--- config.mk ---
export PLATFORM = ihp-sg13g2
export DESIGN_NAME = s_mem_verify_fsm
export DESIGN_NICKNAME = d
export VERILOG_FILES = /design/src/rtl/s_mem_pkg.sv /design/src/rtl/s_mem_read_pipe.sv /design/src/rtl/s_mem_verify_fsm.sv
export SDC_FILE = /design/constraint.sdc
export NUM_CORES = 1
export LEC_CHECK = 0
export BUFFER_PORTS_ARGS = -buffer_cell sg13g2_buf_4
export CORE_MARGIN = 20
export CORE_UTILIZATION = 49
export DETAILED_ROUTE_END_ITERATION = 6
export PLACE_DENSITY = 0.81
export SYNTH_ARGS = -nofsm -noshare
export SYNTH_HDL_FRONTEND = slang
export SYNTH_HIERARCHICAL = 1
export SYNTH_SLANG_ARGS = --single-unit
--- constraint.sdc ---
create_clock -name clk -period 2.69 [get_ports clk]
set_clock_uncertainty 0.15 [all_clocks]
set_input_delay 0.269 -clock clk [delete_from_list [all_inputs] [get_ports clk]]
set_output_delay 0.269 -clock clk [all_outputs]
set_load 0.03 [all_outputs]
--- src/rtl/s_mem_pkg.sv ---
// Shared types and constants for the RC4 S-memory init/verify blocks.
// Latency: n/a (declarations only).
// Backpressure: n/a.
package s_mem_pkg;

  localparam int S_DEPTH = 256;
  localparam int S_AW    = 8;

  localparam int CHK_IDENTITY = 0;
  localparam int CHK_PERMUTE  = 1;

  typedef enum logic [1:0] {
    IDLE  = 2'd0,
    READ  = 2'd1,
    DRAIN = 2'd2,
    DONE  = 2'd3
  } state_t;

endpackage

--- src/rtl/s_mem_read_pipe.sv ---
// Valid/address tag delay line that pairs each issued read with its returning RAM data.
// Latency: DEPTH clocks from in_vld/in_addr to out_vld/out_addr.
// Backpressure: none; shifts every clock.
module s_mem_read_pipe
  import s_mem_pkg::*;
#(
  parameter int DEPTH = 2
) (
  input  logic            clk,
  input  logic            reset,
  input  logic            in_vld,
  input  logic [S_AW-1:0] in_addr,
  output logic            out_vld,
  output logic [S_AW-1:0] out_addr
);

  logic [DEPTH-1:0] vld_q;
  logic [S_AW-1:0]  addr_q [DEPTH];

  // Shift the tag one stage per clock; reset drops any in-flight reads.
  always_ff @(posedge clk or negedge reset) begin
    if (!reset) begin
      vld_q <= '0;
      for (int i = 0; i < DEPTH; i++) addr_q[i] <= '0;
    end else begin
      vld_q[0]  <= in_vld;
      addr_q[0] <= in_addr;
      for (int i = 1; i < DEPTH; i++) begin
        vld_q[i]  <= vld_q[i-1];
        addr_q[i] <= addr_q[i-1];
      end
    end
  end

  assign out_vld  = vld_q[DEPTH-1];
  assign out_addr = addr_q[DEPTH-1];

endmodule

--- src/rtl/s_mem_verify_fsm.sv ---
// Sweeps the 256-word S RAM and checks identity fill or permutation; optional first-error
// capture under S_MEM_VERIFY_CAPTURE_EN. Latency: done rises 257+READ_LATENCY clocks after start.
// Backpressure: none; start is ignored while busy, read port is driven every clock of the sweep.
module s_mem_verify_fsm
  import s_mem_pkg::*;
#(
  parameter int READ_LATENCY = 1,
  parameter int CHECK_MODE   = 0
) (
  input  logic            clk,
  input  logic            reset,
  input  logic            start,
  input  logic [7:0]      q,
  output logic [7:0]      address,
  output logic            rden,
  output logic            wren,
  output logic            busy,
  output logic            done,
  output logic            pass,
  output logic [8:0]      err_count
`ifdef S_MEM_VERIFY_CAPTURE_EN
  ,
  output logic            first_err_valid,
  output logic [7:0]      first_err_addr,
  output logic [7:0]      first_err_data
`endif
);

  localparam bit         PERMUTE    = (CHECK_MODE == CHK_PERMUTE);
  localparam logic [1:0] DRAIN_LAST = 2'(READ_LATENCY);

  state_t             state_q, state_d;
  logic [S_AW-1:0]    address_d;
  logic               rden_d, busy_d, done_d, pass_d;
  logic [1:0]         drain_cnt, drain_cnt_d;
  logic               start_acc;

  logic               chk_vld;
  logic [S_AW-1:0]    chk_addr;
  logic               word_err;
  logic [S_DEPTH-1:0] seen;

  // The RAM is never written by this block.
  assign wren = 1'b0;

  // State and registered outputs.
  always_ff @(posedge clk or negedge reset) begin
    if (!reset) begin
      state_q   <= IDLE;
      address   <= '0;
      rden      <= 1'b0;
      busy      <= 1'b0;
      done      <= 1'b0;
      pass      <= 1'b0;
      drain_cnt <= '0;
    end else begin
      state_q   <= state_d;
      address   <= address_d;
      rden      <= rden_d;
      busy      <= busy_d;
      done      <= done_d;
      pass      <= pass_d;
      drain_cnt <= drain_cnt_d;
    end
  end

  // Next-state and next-output decode; the last address is issued once, then we drain.
  always_comb begin
    state_d     = state_q;
    address_d   = address;
    rden_d      = rden;
    busy_d      = busy;
    done_d      = done;
    pass_d      = pass;
    drain_cnt_d = drain_cnt;
    start_acc   = 1'b0;
    case (state_q)
      IDLE, DONE: begin
        if (start) begin
          start_acc = 1'b1;
          state_d   = READ;
          address_d = '0;
          rden_d    = 1'b1;
          busy_d    = 1'b1;
          done_d    = 1'b0;
          pass_d    = 1'b0;
        end
      end
      READ: begin
        if (address == 8'd255) begin
          state_d     = DRAIN;
          rden_d      = 1'b0;
          drain_cnt_d = '0;
        end else begin
          address_d = address + 8'd1;
        end
      end
      DRAIN: begin
        // The final tag leaves the pipe one edge before this count expires.
        if (drain_cnt == DRAIN_LAST) begin
          state_d = DONE;
          busy_d  = 1'b0;
          done_d  = 1'b1;
          pass_d  = (err_count == 9'd0);
        end else begin
          drain_cnt_d = drain_cnt + 2'd1;
        end
      end
      default: state_d = IDLE;
    endcase
  end

  // Tags are launched with the address as it is registered, so they align with q.
  s_mem_read_pipe #(
    .DEPTH (READ_LATENCY + 1)
  ) u_read_pipe (
    .clk      (clk),
    .reset    (reset),
    .in_vld   (rden_d),
    .in_addr  (address_d),
    .out_vld  (chk_vld),
    .out_addr (chk_addr)
  );

  // Per-word comparison against the tagged address or the seen bitmap.
  always_comb begin
    word_err = 1'b0;
    if (chk_vld) begin
      if (PERMUTE) word_err = seen[q];
      else         word_err = (q != chk_addr);
    end
  end

  // Error counter and seen bitmap; both restart on each accepted start.
  always_ff @(posedge clk or negedge reset) begin
    if (!reset) begin
      err_count <= '0;
      seen      <= '0;
    end else if (start_acc) begin
      err_count <= '0;
      seen      <= '0;
    end else if (chk_vld) begin
      if (PERMUTE) seen[q] <= 1'b1;
      if (word_err) err_count <= err_count + 9'd1;
    end
  end

`ifdef S_MEM_VERIFY_CAPTURE_EN
  // Latch the first failing word of the sweep.
  always_ff @(posedge clk or negedge reset) begin
    if (!reset) begin
      first_err_valid <= 1'b0;
      first_err_addr  <= '0;
      first_err_data  <= '0;
    end else if (start_acc) begin
      first_err_valid <= 1'b0;
      first_err_addr  <= '0;
      first_err_data  <= '0;
    end else if (word_err && !first_err_valid) begin
      first_err_valid <= 1'b1;
      first_err_addr  <= chk_addr;
      first_err_data  <= q;
    end
  end
`endif

endmodule
==> out/results.txt, run 1 <==
final WL: 5810 um
relative slew slack: 0.880
All-Layer GR Usage: 0.0526
Avg Cell Area, Syn: 18.4 um^2
Post-CTS Setup Repair Bufs: 0
hold slack: 0.0437 ns
boundary pin count: 33
cts hold-fix bufs: 0
Slew Limit Fails: 0
cell count after synthesis: 196
Tapcells: 0
P_leak: 0.189 uW
fin crit period: 1.68 ns
worst-path fanout max: 8
Pwr Total: 1870 uW
status: completed
PD cells: 446 mW/mm^2
IR drop worst, VDD: 3310 uV
period utilization: 0.623
Max Root-Sink Buffers: 2
aggregate global routing overflow: 0
fill cell count: 340
core area: 0.00678 mm^2
Final Hold Violating Endpoints: 0
largest net degree at the start of global routing: 9
worst path arrival time: 1.63 ns
vias in the first global route: 1437
Starting Density: 0.532
Die ar.: 0.0158 mm^2
max frequency: 597 MHz
CTS tree: done
Slew @ Worst Pin: 0.301 ns
synth warn: 4
DRT antenna net count: 0
Hold WC Path Type: reg -> reg
Synth cell types: 26
Startpoint Class: register
First-pass DRT Iterations: 4
H-tree level count: 3
syn nets: 207
first-pass GRT wire length: 9220 um
final-report setup violation count: 0
HPWL after detailed placement: 4480 um
last weighted congestion value of the routability-driven placer: 0.497
area of the mapped netlist: 0.00361 mm^2
number of antenna violations at the first check in global routing: 0
number of core rows: 21
DRC: 0
Inserted Diodes: 0
Port Buffers: 31
drt via density: 6.12
cts bufs inserted: 9
clk sinks: 43
CP required: 2.65 ns
Worst-Skew Late Latency: 0.23 ns
max-cap violations: 0
nets: 247
clock slew at reported path FFs: 0.04 ns
Layout area overhead: 16.1%
sequential fraction of the synthesis area: 0.584
CTS resizes: 0
max-fanout violation count: 0
FF+latch count, synth: 43
TNS Setup: 0 ns
RSZ-0062 raised after global routing: false
Die X: 126 um
routed length per instance: 24.3 um
Crit. End Element: register
Die Y: 126 um
routed vias: 1463
clock root buffer: buf_4
share of layout cells above drive strength 1: 0.184
CP Class: reg -> reg
drt first-iter violations: 60
==> final cells by class <==
class	count	area [um^2]	share of cell area
sequential	43	2110	0.503
multi-input combinational	126	1310	0.313
timing repair buffer	44	544	0.130
clock buffer	9	131	0.0312
inverter	11	59.9	0.0143
clock inverter	5	27.2	0.00650
tie	1	7.26	0.00173
==> where the power goes <==
part           internal [uW]  switching, uW
Clock                    128            141
Sequential              1090           93.2
Combinational            194            217
==> critical path, cell delays in order (launching register included) <==
cell      delay (ns)
dfrbpq_1        0.21
buf_1           0.13
nand2b_2        0.20
o21ai_1         0.29
buf_1           0.22
buf_1           0.18
nor2_1          0.07
mux2_1          0.11
==> synth_stat cells (all sizes together) <==
cell    count  area share
o21ai      11       0.028
and2        2      0.0050
a221oi      4       0.016
dfrbpq     43        0.58
a21oi      14       0.035
nand4       5       0.015
mux2       10       0.050
or3         1      0.0035
buf        15       0.034
xor2        8       0.032
a22oi       5       0.015
nor2b      11       0.029
nand3       8       0.020
nand2b      6       0.017
tielo       1      0.0020
and4        2      0.0081
nor2       21       0.042
inv        11       0.017
nand2      12       0.024
nor3        2      0.0050
nor4        4       0.018
==> routing by layer <==
metal / vias to the layer above / global-route usage / routed length (um)
Metal1: 780 / - / -
Metal2: 671 / 0.142 / 3220
Metal3: 12 / 0.0772 / 2540
Metal4: 0 / 0 / 52
Metal5: - / 0 / 0
==> final timing paths <==
check | startpoint | end | slack [ns] | cells after the start
hold / removal | u_read_pipe/addr_q[9] | u_read_pipe/out_addr[1] | 0.04 | 0
setup reg to reg | state_q[0] | err_count[6] | 1.01 | 7
setup / recovery | state_q[0] | err_count[6] | 1.01 | 7
min in group asynchronous | reset | busy | 0.08 | 1
hold reg to reg | u_read_pipe/addr_q[9] | u_read_pipe/out_addr[1] | 0.04 | 0
max in group asynchronous | reset | u_read_pipe/out_addr[7] | 1.59 | 4
==> metrics by stage <==
stage / util / worst slack [ns] / cell area, um^2 / instances
after floorplan: - / 1.47 / 3610 / 196
after global placement: 0.594 / 1.12 / 4030 / 225
after detailed placement: 0.594 / 1.02 / 4030 / 225
after CTS: 0.617 / 1.01 / 4190 / 239
after global routing: 0.617 / 0.897 / 4190 / 239
final: 0.617 / 1.01 / 4190 / 239
==> logic make-up (layout without fill, tap and decap cells) <==
logic type,Yosys count,count (layout),synth area share
mux,10,10,0.0503
compound gates,34,34,0.0941
buf+inv,26,69,0.0503
flops,43,43,0.584
other cells,1,1,0.00201
simple gates,74,74,0.187
xor+xnor,8,8,0.0322
==> layout by cell type (no fill, tap or decap) <==
master,synthesis,final
a21oi_1,14,14
a221oi_1,4,4
a22oi_1,5,5
and2_1,2,2
and4_1,2,2
buf_1,11,13
buf_4,1,40
dfrbpq_1,43,43
inv_1,11,16
mux2_1,10,10
nand2_1,12,12
nand2b_1,5,5
nand2b_2,1,1
nand3_1,8,8
nand4_1,5,5
nor2_1,21,21
nor2b_1,10,10
nor2b_2,1,1
nor3_1,2,2
nor4_1,2,2
nor4_2,2,2
o21ai_1,11,11
or3_1,1,1
tielo,1,1
xor2_1,8,8
==> registers in the layout, summed over array words and instances, names as in the netlist <==
name and flops:
err_count 9, u_read_pipe/addr_q 8, rden 1, address 8, pass 1, u_read_pipe/out_addr 8
u_read_pipe/vld_q 2, state_q 2, done 1, busy 1, drain_cnt 2
(Power assumes the default switching activity.)
==> run 2, diff against run 1 <==
Settings changed: PLACE_DENSITY 0.81 to 0.84.
Clock period 2.69 ns to 1.43 ns, I/O delays scaled along.
==> run 2 against run 1 <==
Against the previous run: sequential share of layout area is 0.69 points lower; clock power is 86% higher; highest routed layer unchanged; non-clock buffer count up 5; sequential power up 87%; via count grew 1.2%; largest cell class unchanged; wire length grew 3.1%; clock-buffer cell count unchanged; register-to-register slack lost 0.91 ns; largest power group unchanged; first-iteration DRC count decreased by 1.7%; die area unchanged; critical path depth rose by 1; power up 88%.
==> out/results.txt, run 2 (synthesized netlist as in run 1, its figures left out) <==
status: completed
DRT antenna net count: 0
boundary pin count: 33
worst path arrival time: 1.33 ns
RSZ-0062 raised after global routing: false
clock slew at reported path FFs: 0.04 ns
CP Class: in -> reg
Inserted Diodes: 0
final-report setup violation count: 0
max-fanout violation count: 0
clock root buffer: buf_4
final WL: 5990 um
core area: 0.00678 mm^2
switch share: 0.240
number of core rows: 21
cts bufs inserted: 9
Combinational Power Share: 0.223
Layout area overhead: 17.7%
Final Hold Violating Endpoints: 0
Slew @ Worst Pin: 0.260 ns
area occupied by registers: 0.00211 mm^2
slowest CP cell: dlygate4sd3_1
IR drop worst, VDD: 10900 uV
PD cells: 828 mW/mm^2
Die ar.: 0.0158 mm^2
drt first-iter violations: 59
Die X: 126 um
last weighted congestion value of the routability-driven placer: 0.497
nets: 252
routed vias: 1481
most frequent cells in the layout: dfrbpq_1, buf_4, nor2_1, inv_1
Crit. End Element: register
first-pass GRT wire length: 9930 um
max frequency: 731 MHz
period utilization: 0.956
Port Buffers: 31
Pwr Total: 3510 uW
Hold WC Path Type: reg -> reg
CTS tree: done
Starting Density: 0.532
drt via density: 6.07
Post-CTS Setup Repair Bufs: 0
vias in the first global route: 1538
CP required: 1.39 ns
Worst path max stage delay: 0.35 ns
Sw Pwr: 845 uW
power share of the sequential group: 0.635
largest net degree at the start of global routing: 9
Clk pwr share: 0.142
DRC: 0
CP Buf/Inv Count: 4
CP top delay family: buffers and inverters
Slew Limit Fails: 0
aggregate global routing overflow: 0
commonest non-fill, non-tap cell in the layout: dfrbpq_1
max FFs per register: 9
worst-path fanout max: 8
Internal Pwr Total: 2670 uW
P_leak: 0.182 uW
Critical Path, Cell by Cell: dlygate4sd3_1 > buf_4 > nand3_1 > o21ai_1 > buf_1 > buf_2 > nor2_1 > mux2_1
relative slew slack: 0.896
Die Y: 126 um
All-Layer GR Usage: 0.0576
number of antenna violations at the first check in global routing: 0
max-cap violations: 0
Max Root-Sink Buffers: 2
H-tree level count: 3
TNS Setup: 0 ns
fin crit period: 1.37 ns
fill cell count: 360
clk sinks: 43
share of layout cells above drive strength 1: 0.189
multi-input logic area: 0.00131 mm^2
largest reg by FF count: err_count
Startpoint Class: primary input
HPWL after detailed placement: 4520 um
hold slack: 0.0454 ns
Worst-Skew Late Latency: 0.23 ns
routed length per instance: 24.6 um
First-pass DRT Iterations: 4
Tapcells: 0
## run 2: through the flow
stage | setup slack [ns] | util | cells | cell area [um^2]
floorplan | 0.212 | - | 196 | 3610
global route | 0.00659 | 0.626 | 244 | 4240
detailed placement | 0.109 | 0.597 | 228 | 4050
CTS | 0.0292 | 0.625 | 244 | 4240
global placement | 0.162 | 0.597 | 228 | 4050
finish | 0.0624 | 0.626 | 244 | 4240
## run 2: final cells by class
cell class / count / share of cell area
sequential: 43 / 0.496
timing repair buffer: 49 / 0.142
inverter: 11 / 0.0141
multi-input combinational: 126 / 0.309
clock buffer: 9 / 0.0308
tie: 1 / 0.00171
clock inverter: 5 / 0.00641
## run 2: what timing repair did
item / CTS / global route
endpoints found under the setup margin: 0 / 4
gates resized for setup: 0 / 1
hold buffers: 2 / 0
hold endpoints to repair: 2 / 0
## run 2: final timing paths
kind | startpoint | to | slack (ns) | cells past startpoint
max in group asynchronous | reset | err_count[7] | 0.42 | 4
min reg2reg | u_read_pipe/addr_q[8] | u_read_pipe/out_addr[0] | 0.05 | 0
min | u_read_pipe/addr_q[8] | u_read_pipe/out_addr[0] | 0.05 | 0
max reg2reg | address[5] | address[3] | 0.10 | 4
max | start | err_count[7] | 0.06 | 8
min in group asynchronous | reset | err_count[0] | 0.34 | 2
## run 2: worst register-to-register path, delay by kind of cell, from the launching register on
| family | cells | stage delay [ns] |
|---|---|---|
| simple gates | 2 | 0.46 |
| compound gates | 2 | 0.32 |
| flops | 1 | 0.24 |
## run 2: power by group through the flow
stage	clock (uW)	sequential [uW]	combinational, uW
6_report	499	2230	783
5_1_grt	558	2260	856
4_1_cts	512	2230	794
3_5_place_dp	0	2250	778
3_3_place_gp	0	2250	764
2_1_floorplan	0	2330	385
## run 2: per-layer routing
layer | global-route usage | routed length (um) | up-vias
Metal1 | - | - | 793
Metal2 | 0.155 | 3410 | 658
Metal3 | 0.0842 | 2490 | 30
Metal4 | 0 | 86 | 0
Metal5 | 0 | 0 | -
==> run 3, diff against run 2 <==
Settings changed: ABC_AREA set to 1.
==> run 3 against run 2 <==
Against the previous run: non-clock buffer count is 4 lower; cell area increased by 1.8%; clock power about the same; cell count up 16%; combinational power up 2%; global-route usage decreased by 0.67 points; clock-buffer cell count did not move; wire length down 11%; core utilization is 2.4 points lower; register-to-register slack hardly changed; sequential share of layout area is 0.88 points lower; critical path depth grew 1.
==> out/results.txt, run 3 <==
fin worst setup slack: 0.0956 ns
multi-input logic area: 0.00131 mm^2
relative slew slack: 0.917
share of layout cells above drive strength 1: 0.191
max FFs per register: 9
Die Y: 127 um
number of antenna violations at the first check in global routing: 0
Starting Density: 0.512
synth cell count leaders: dfrbpq_1, nand2_1, inv_1
Worst-Skew Late Latency: 0.22 ns
clk sinks: 43
Placement Setup Slack: 0.0467 ns
Max Root-Sink Buffers: 2
Hold Path Sink: u_read_pipe/out_addr[6]
clock root buffer: buf_4
Clk pwr share: 0.147
CP required: 1.39 ns
Synth cell types: 22
period utilization: 0.933
RSZ-0062 raised after global routing: false
Tapcells: 0
Crit. End Element: register
boundary pin count: 33
top cell type's share of synthesized area: 0.573
Worst path max stage delay: 0.24 ns
area occupied by registers: 0.00211 mm^2
power share of the sequential group: 0.616
HPWL after detailed placement: 4210 um
fin crit period: 1.33 ns
Critical Path, Cell by Cell: nand2_2 > nor2_2 > nand4_1 > nor2_2 > nand3_1 > buf_2 > nand2_2 > nand2_2 > nand2_2
first-pass GRT wire length: 9010 um
Sw Pwr: 848 uW
R2R depth: 9
H-tree level count: 3
All-Layer GR Usage: 0.0509
drt first-iter violations: 72
Port Buffers: 31
P_leak: 0.207 uW
Hold WC Path Type: reg -> reg
largest net degree at the start of global routing: 9
vias in the first global route: 1568
drt via density: 5.36
final-report setup violation count: 0
reg2reg setup slack: 0.1 ns
routed length per instance: 19.0 um
Slew Limit Fails: 0
last weighted congestion value of the routability-driven placer: 0.477
area of the mapped netlist: 0.00368 mm^2
IR drop worst, VDD: 9710 uV
leading post-synthesis cells by cell area: dfrbpq_1, nand2_1, nor2_1
DRT antenna net count: 0
Slew @ Worst Pin: 0.208 ns
routed vias: 1511
largest reg by FF count: err_count
max-cap violations: 0
clock slew at reported path FFs: 0.04 ns
final WL: 5360 um
cell count after synthesis: 234
syn nets: 245
Avg Cell Area, Syn: 15.7 um^2
worst hold start: u_read_pipe/addr_q[14]
Primary FF master, synth: dfrbpq_1
worst path arrival time: 1.29 ns
cts bufs inserted: 9
Inserted Diodes: 0
Layout area overhead: 17.5%
sequential fraction of the synthesis area: 0.573
Final Hold Violating Endpoints: 0
Startpoint Class: register
slowest CP cell: dfrbpq_1
most frequent cells in the layout: dfrbpq_1, nand2_1, buf_4, inv_1, nor2_1
largest area contributor in the netlist: dfrbpq_1
max-fanout violation count: 0
r2r endpoint: drain_cnt[1]
fill cell count: 372
DRC: 0
commonest non-fill, non-tap cell in the layout: dfrbpq_1
Reg-to-Reg Start: address[0]
FF+latch count, synth: 43
max frequency: 749 MHz
TNS Setup: 0 ns
CTS tree: done
Combinational Power Share: 0.237
number of core rows: 22
most common cell in the synthesized netlist: dfrbpq_1
synth warn: 4
Die ar.: 0.0160 mm^2
Worst setup startpoint: address[0]
worst-path fanout max: 5
CP most frequent cell: nand2_2
hold-critical path depth: 0
aggregate global routing overflow: 0
Internal Pwr Total: 2540 uW
CP Class: reg -> reg
PD cells: 785 mW/mm^2
switch share: 0.250
nets: 290
core area: 0.00719 mm^2
Die X: 127 um
First-pass DRT Iterations: 4
status: completed
-- run 3: repair_timing --
item                                   CTS  global route
endpoints found under the hold margin    5             0
gates resized for setup                  0             0
setup buffers                            0             3
setup endpoints to repair                0            14
hold buffers                             1             0
-- run 3: critical path, delay by kind of cell (launching register included) --
family | cells | cell delay (ns)
flops | 1 | 0.24
simple gates | 8 | 0.73
buf+inv | 1 | 0.11
-- run 3: layer usage --
metal	global-route usage	part of all wire	wire (um)	up-vias
Metal3	0.0779	0.41	2200	31
Metal4	0	0.021	112	0
Metal2	0.133	0.57	3050	625
Metal1	-	-	-	855
Metal5	0	0	0	-
-- run 3: power groups by stage --
| stage | clock network [uW] | registers (uW) | logic [uW] |
|---|---|---|---|
| after floorplan | 0 | 2190 | 424 |
| after global placement | 0 | 2100 | 796 |
| after detailed placement | 0 | 2110 | 809 |
| after CTS | 512 | 2090 | 817 |
| after global routing | 559 | 2110 | 900 |
| final | 500 | 2090 | 802 |
-- run 3: cell type report --
class                   count  share of cell area
clock buffers               9              0.0302
inverters                  30              0.0378
repair buffers             45               0.133
clock inverters             5             0.00630
tie cells                   1             0.00168
multi-input cells         149               0.304
flip-flops and latches     43               0.488
-- run 3: logic make-up after synthesis --
kind of cell           synth area share
buffers and inverters            0.0681
flip-flops                        0.573
AND/OR/NAND/NOR                   0.258
XOR/XNOR                         0.0355
AO/OA/AOI/OAI                    0.0637
other                           0.00197
-- run 3: how the worst max path moves through the flow --
stage | cells after the start | end | slack, ns
final | 9 | drain_cnt[1] | 0.1
after global routing | 9 | drain_cnt[1] | 0.001
after CTS | 7 | u_read_pipe/addr_q[10] | 0.03
after detailed placement | 7 | u_read_pipe/addr_q[10] | 0.05
after global placement | 7 | u_read_pipe/addr_q[13] | 0.11
after floorplan | 9 | drain_cnt[1] | 0.14
-- run 3: metrics by stage --
step           instance area, um^2  total power (uW)   util  cells  hold WS [ns]
6_report                      4320              3390  0.601    282        0.0456
5_1_grt                       4320              3570  0.601    282        0.0531
4_1_cts                       4300              3420  0.598    279        0.0459
3_5_place_dp                  4120              2920  0.574    264        0.0342
3_3_place_gp                  4120              2900  0.574    264        0.0345
2_1_floorplan                 3680              2610      -    234        0.0336
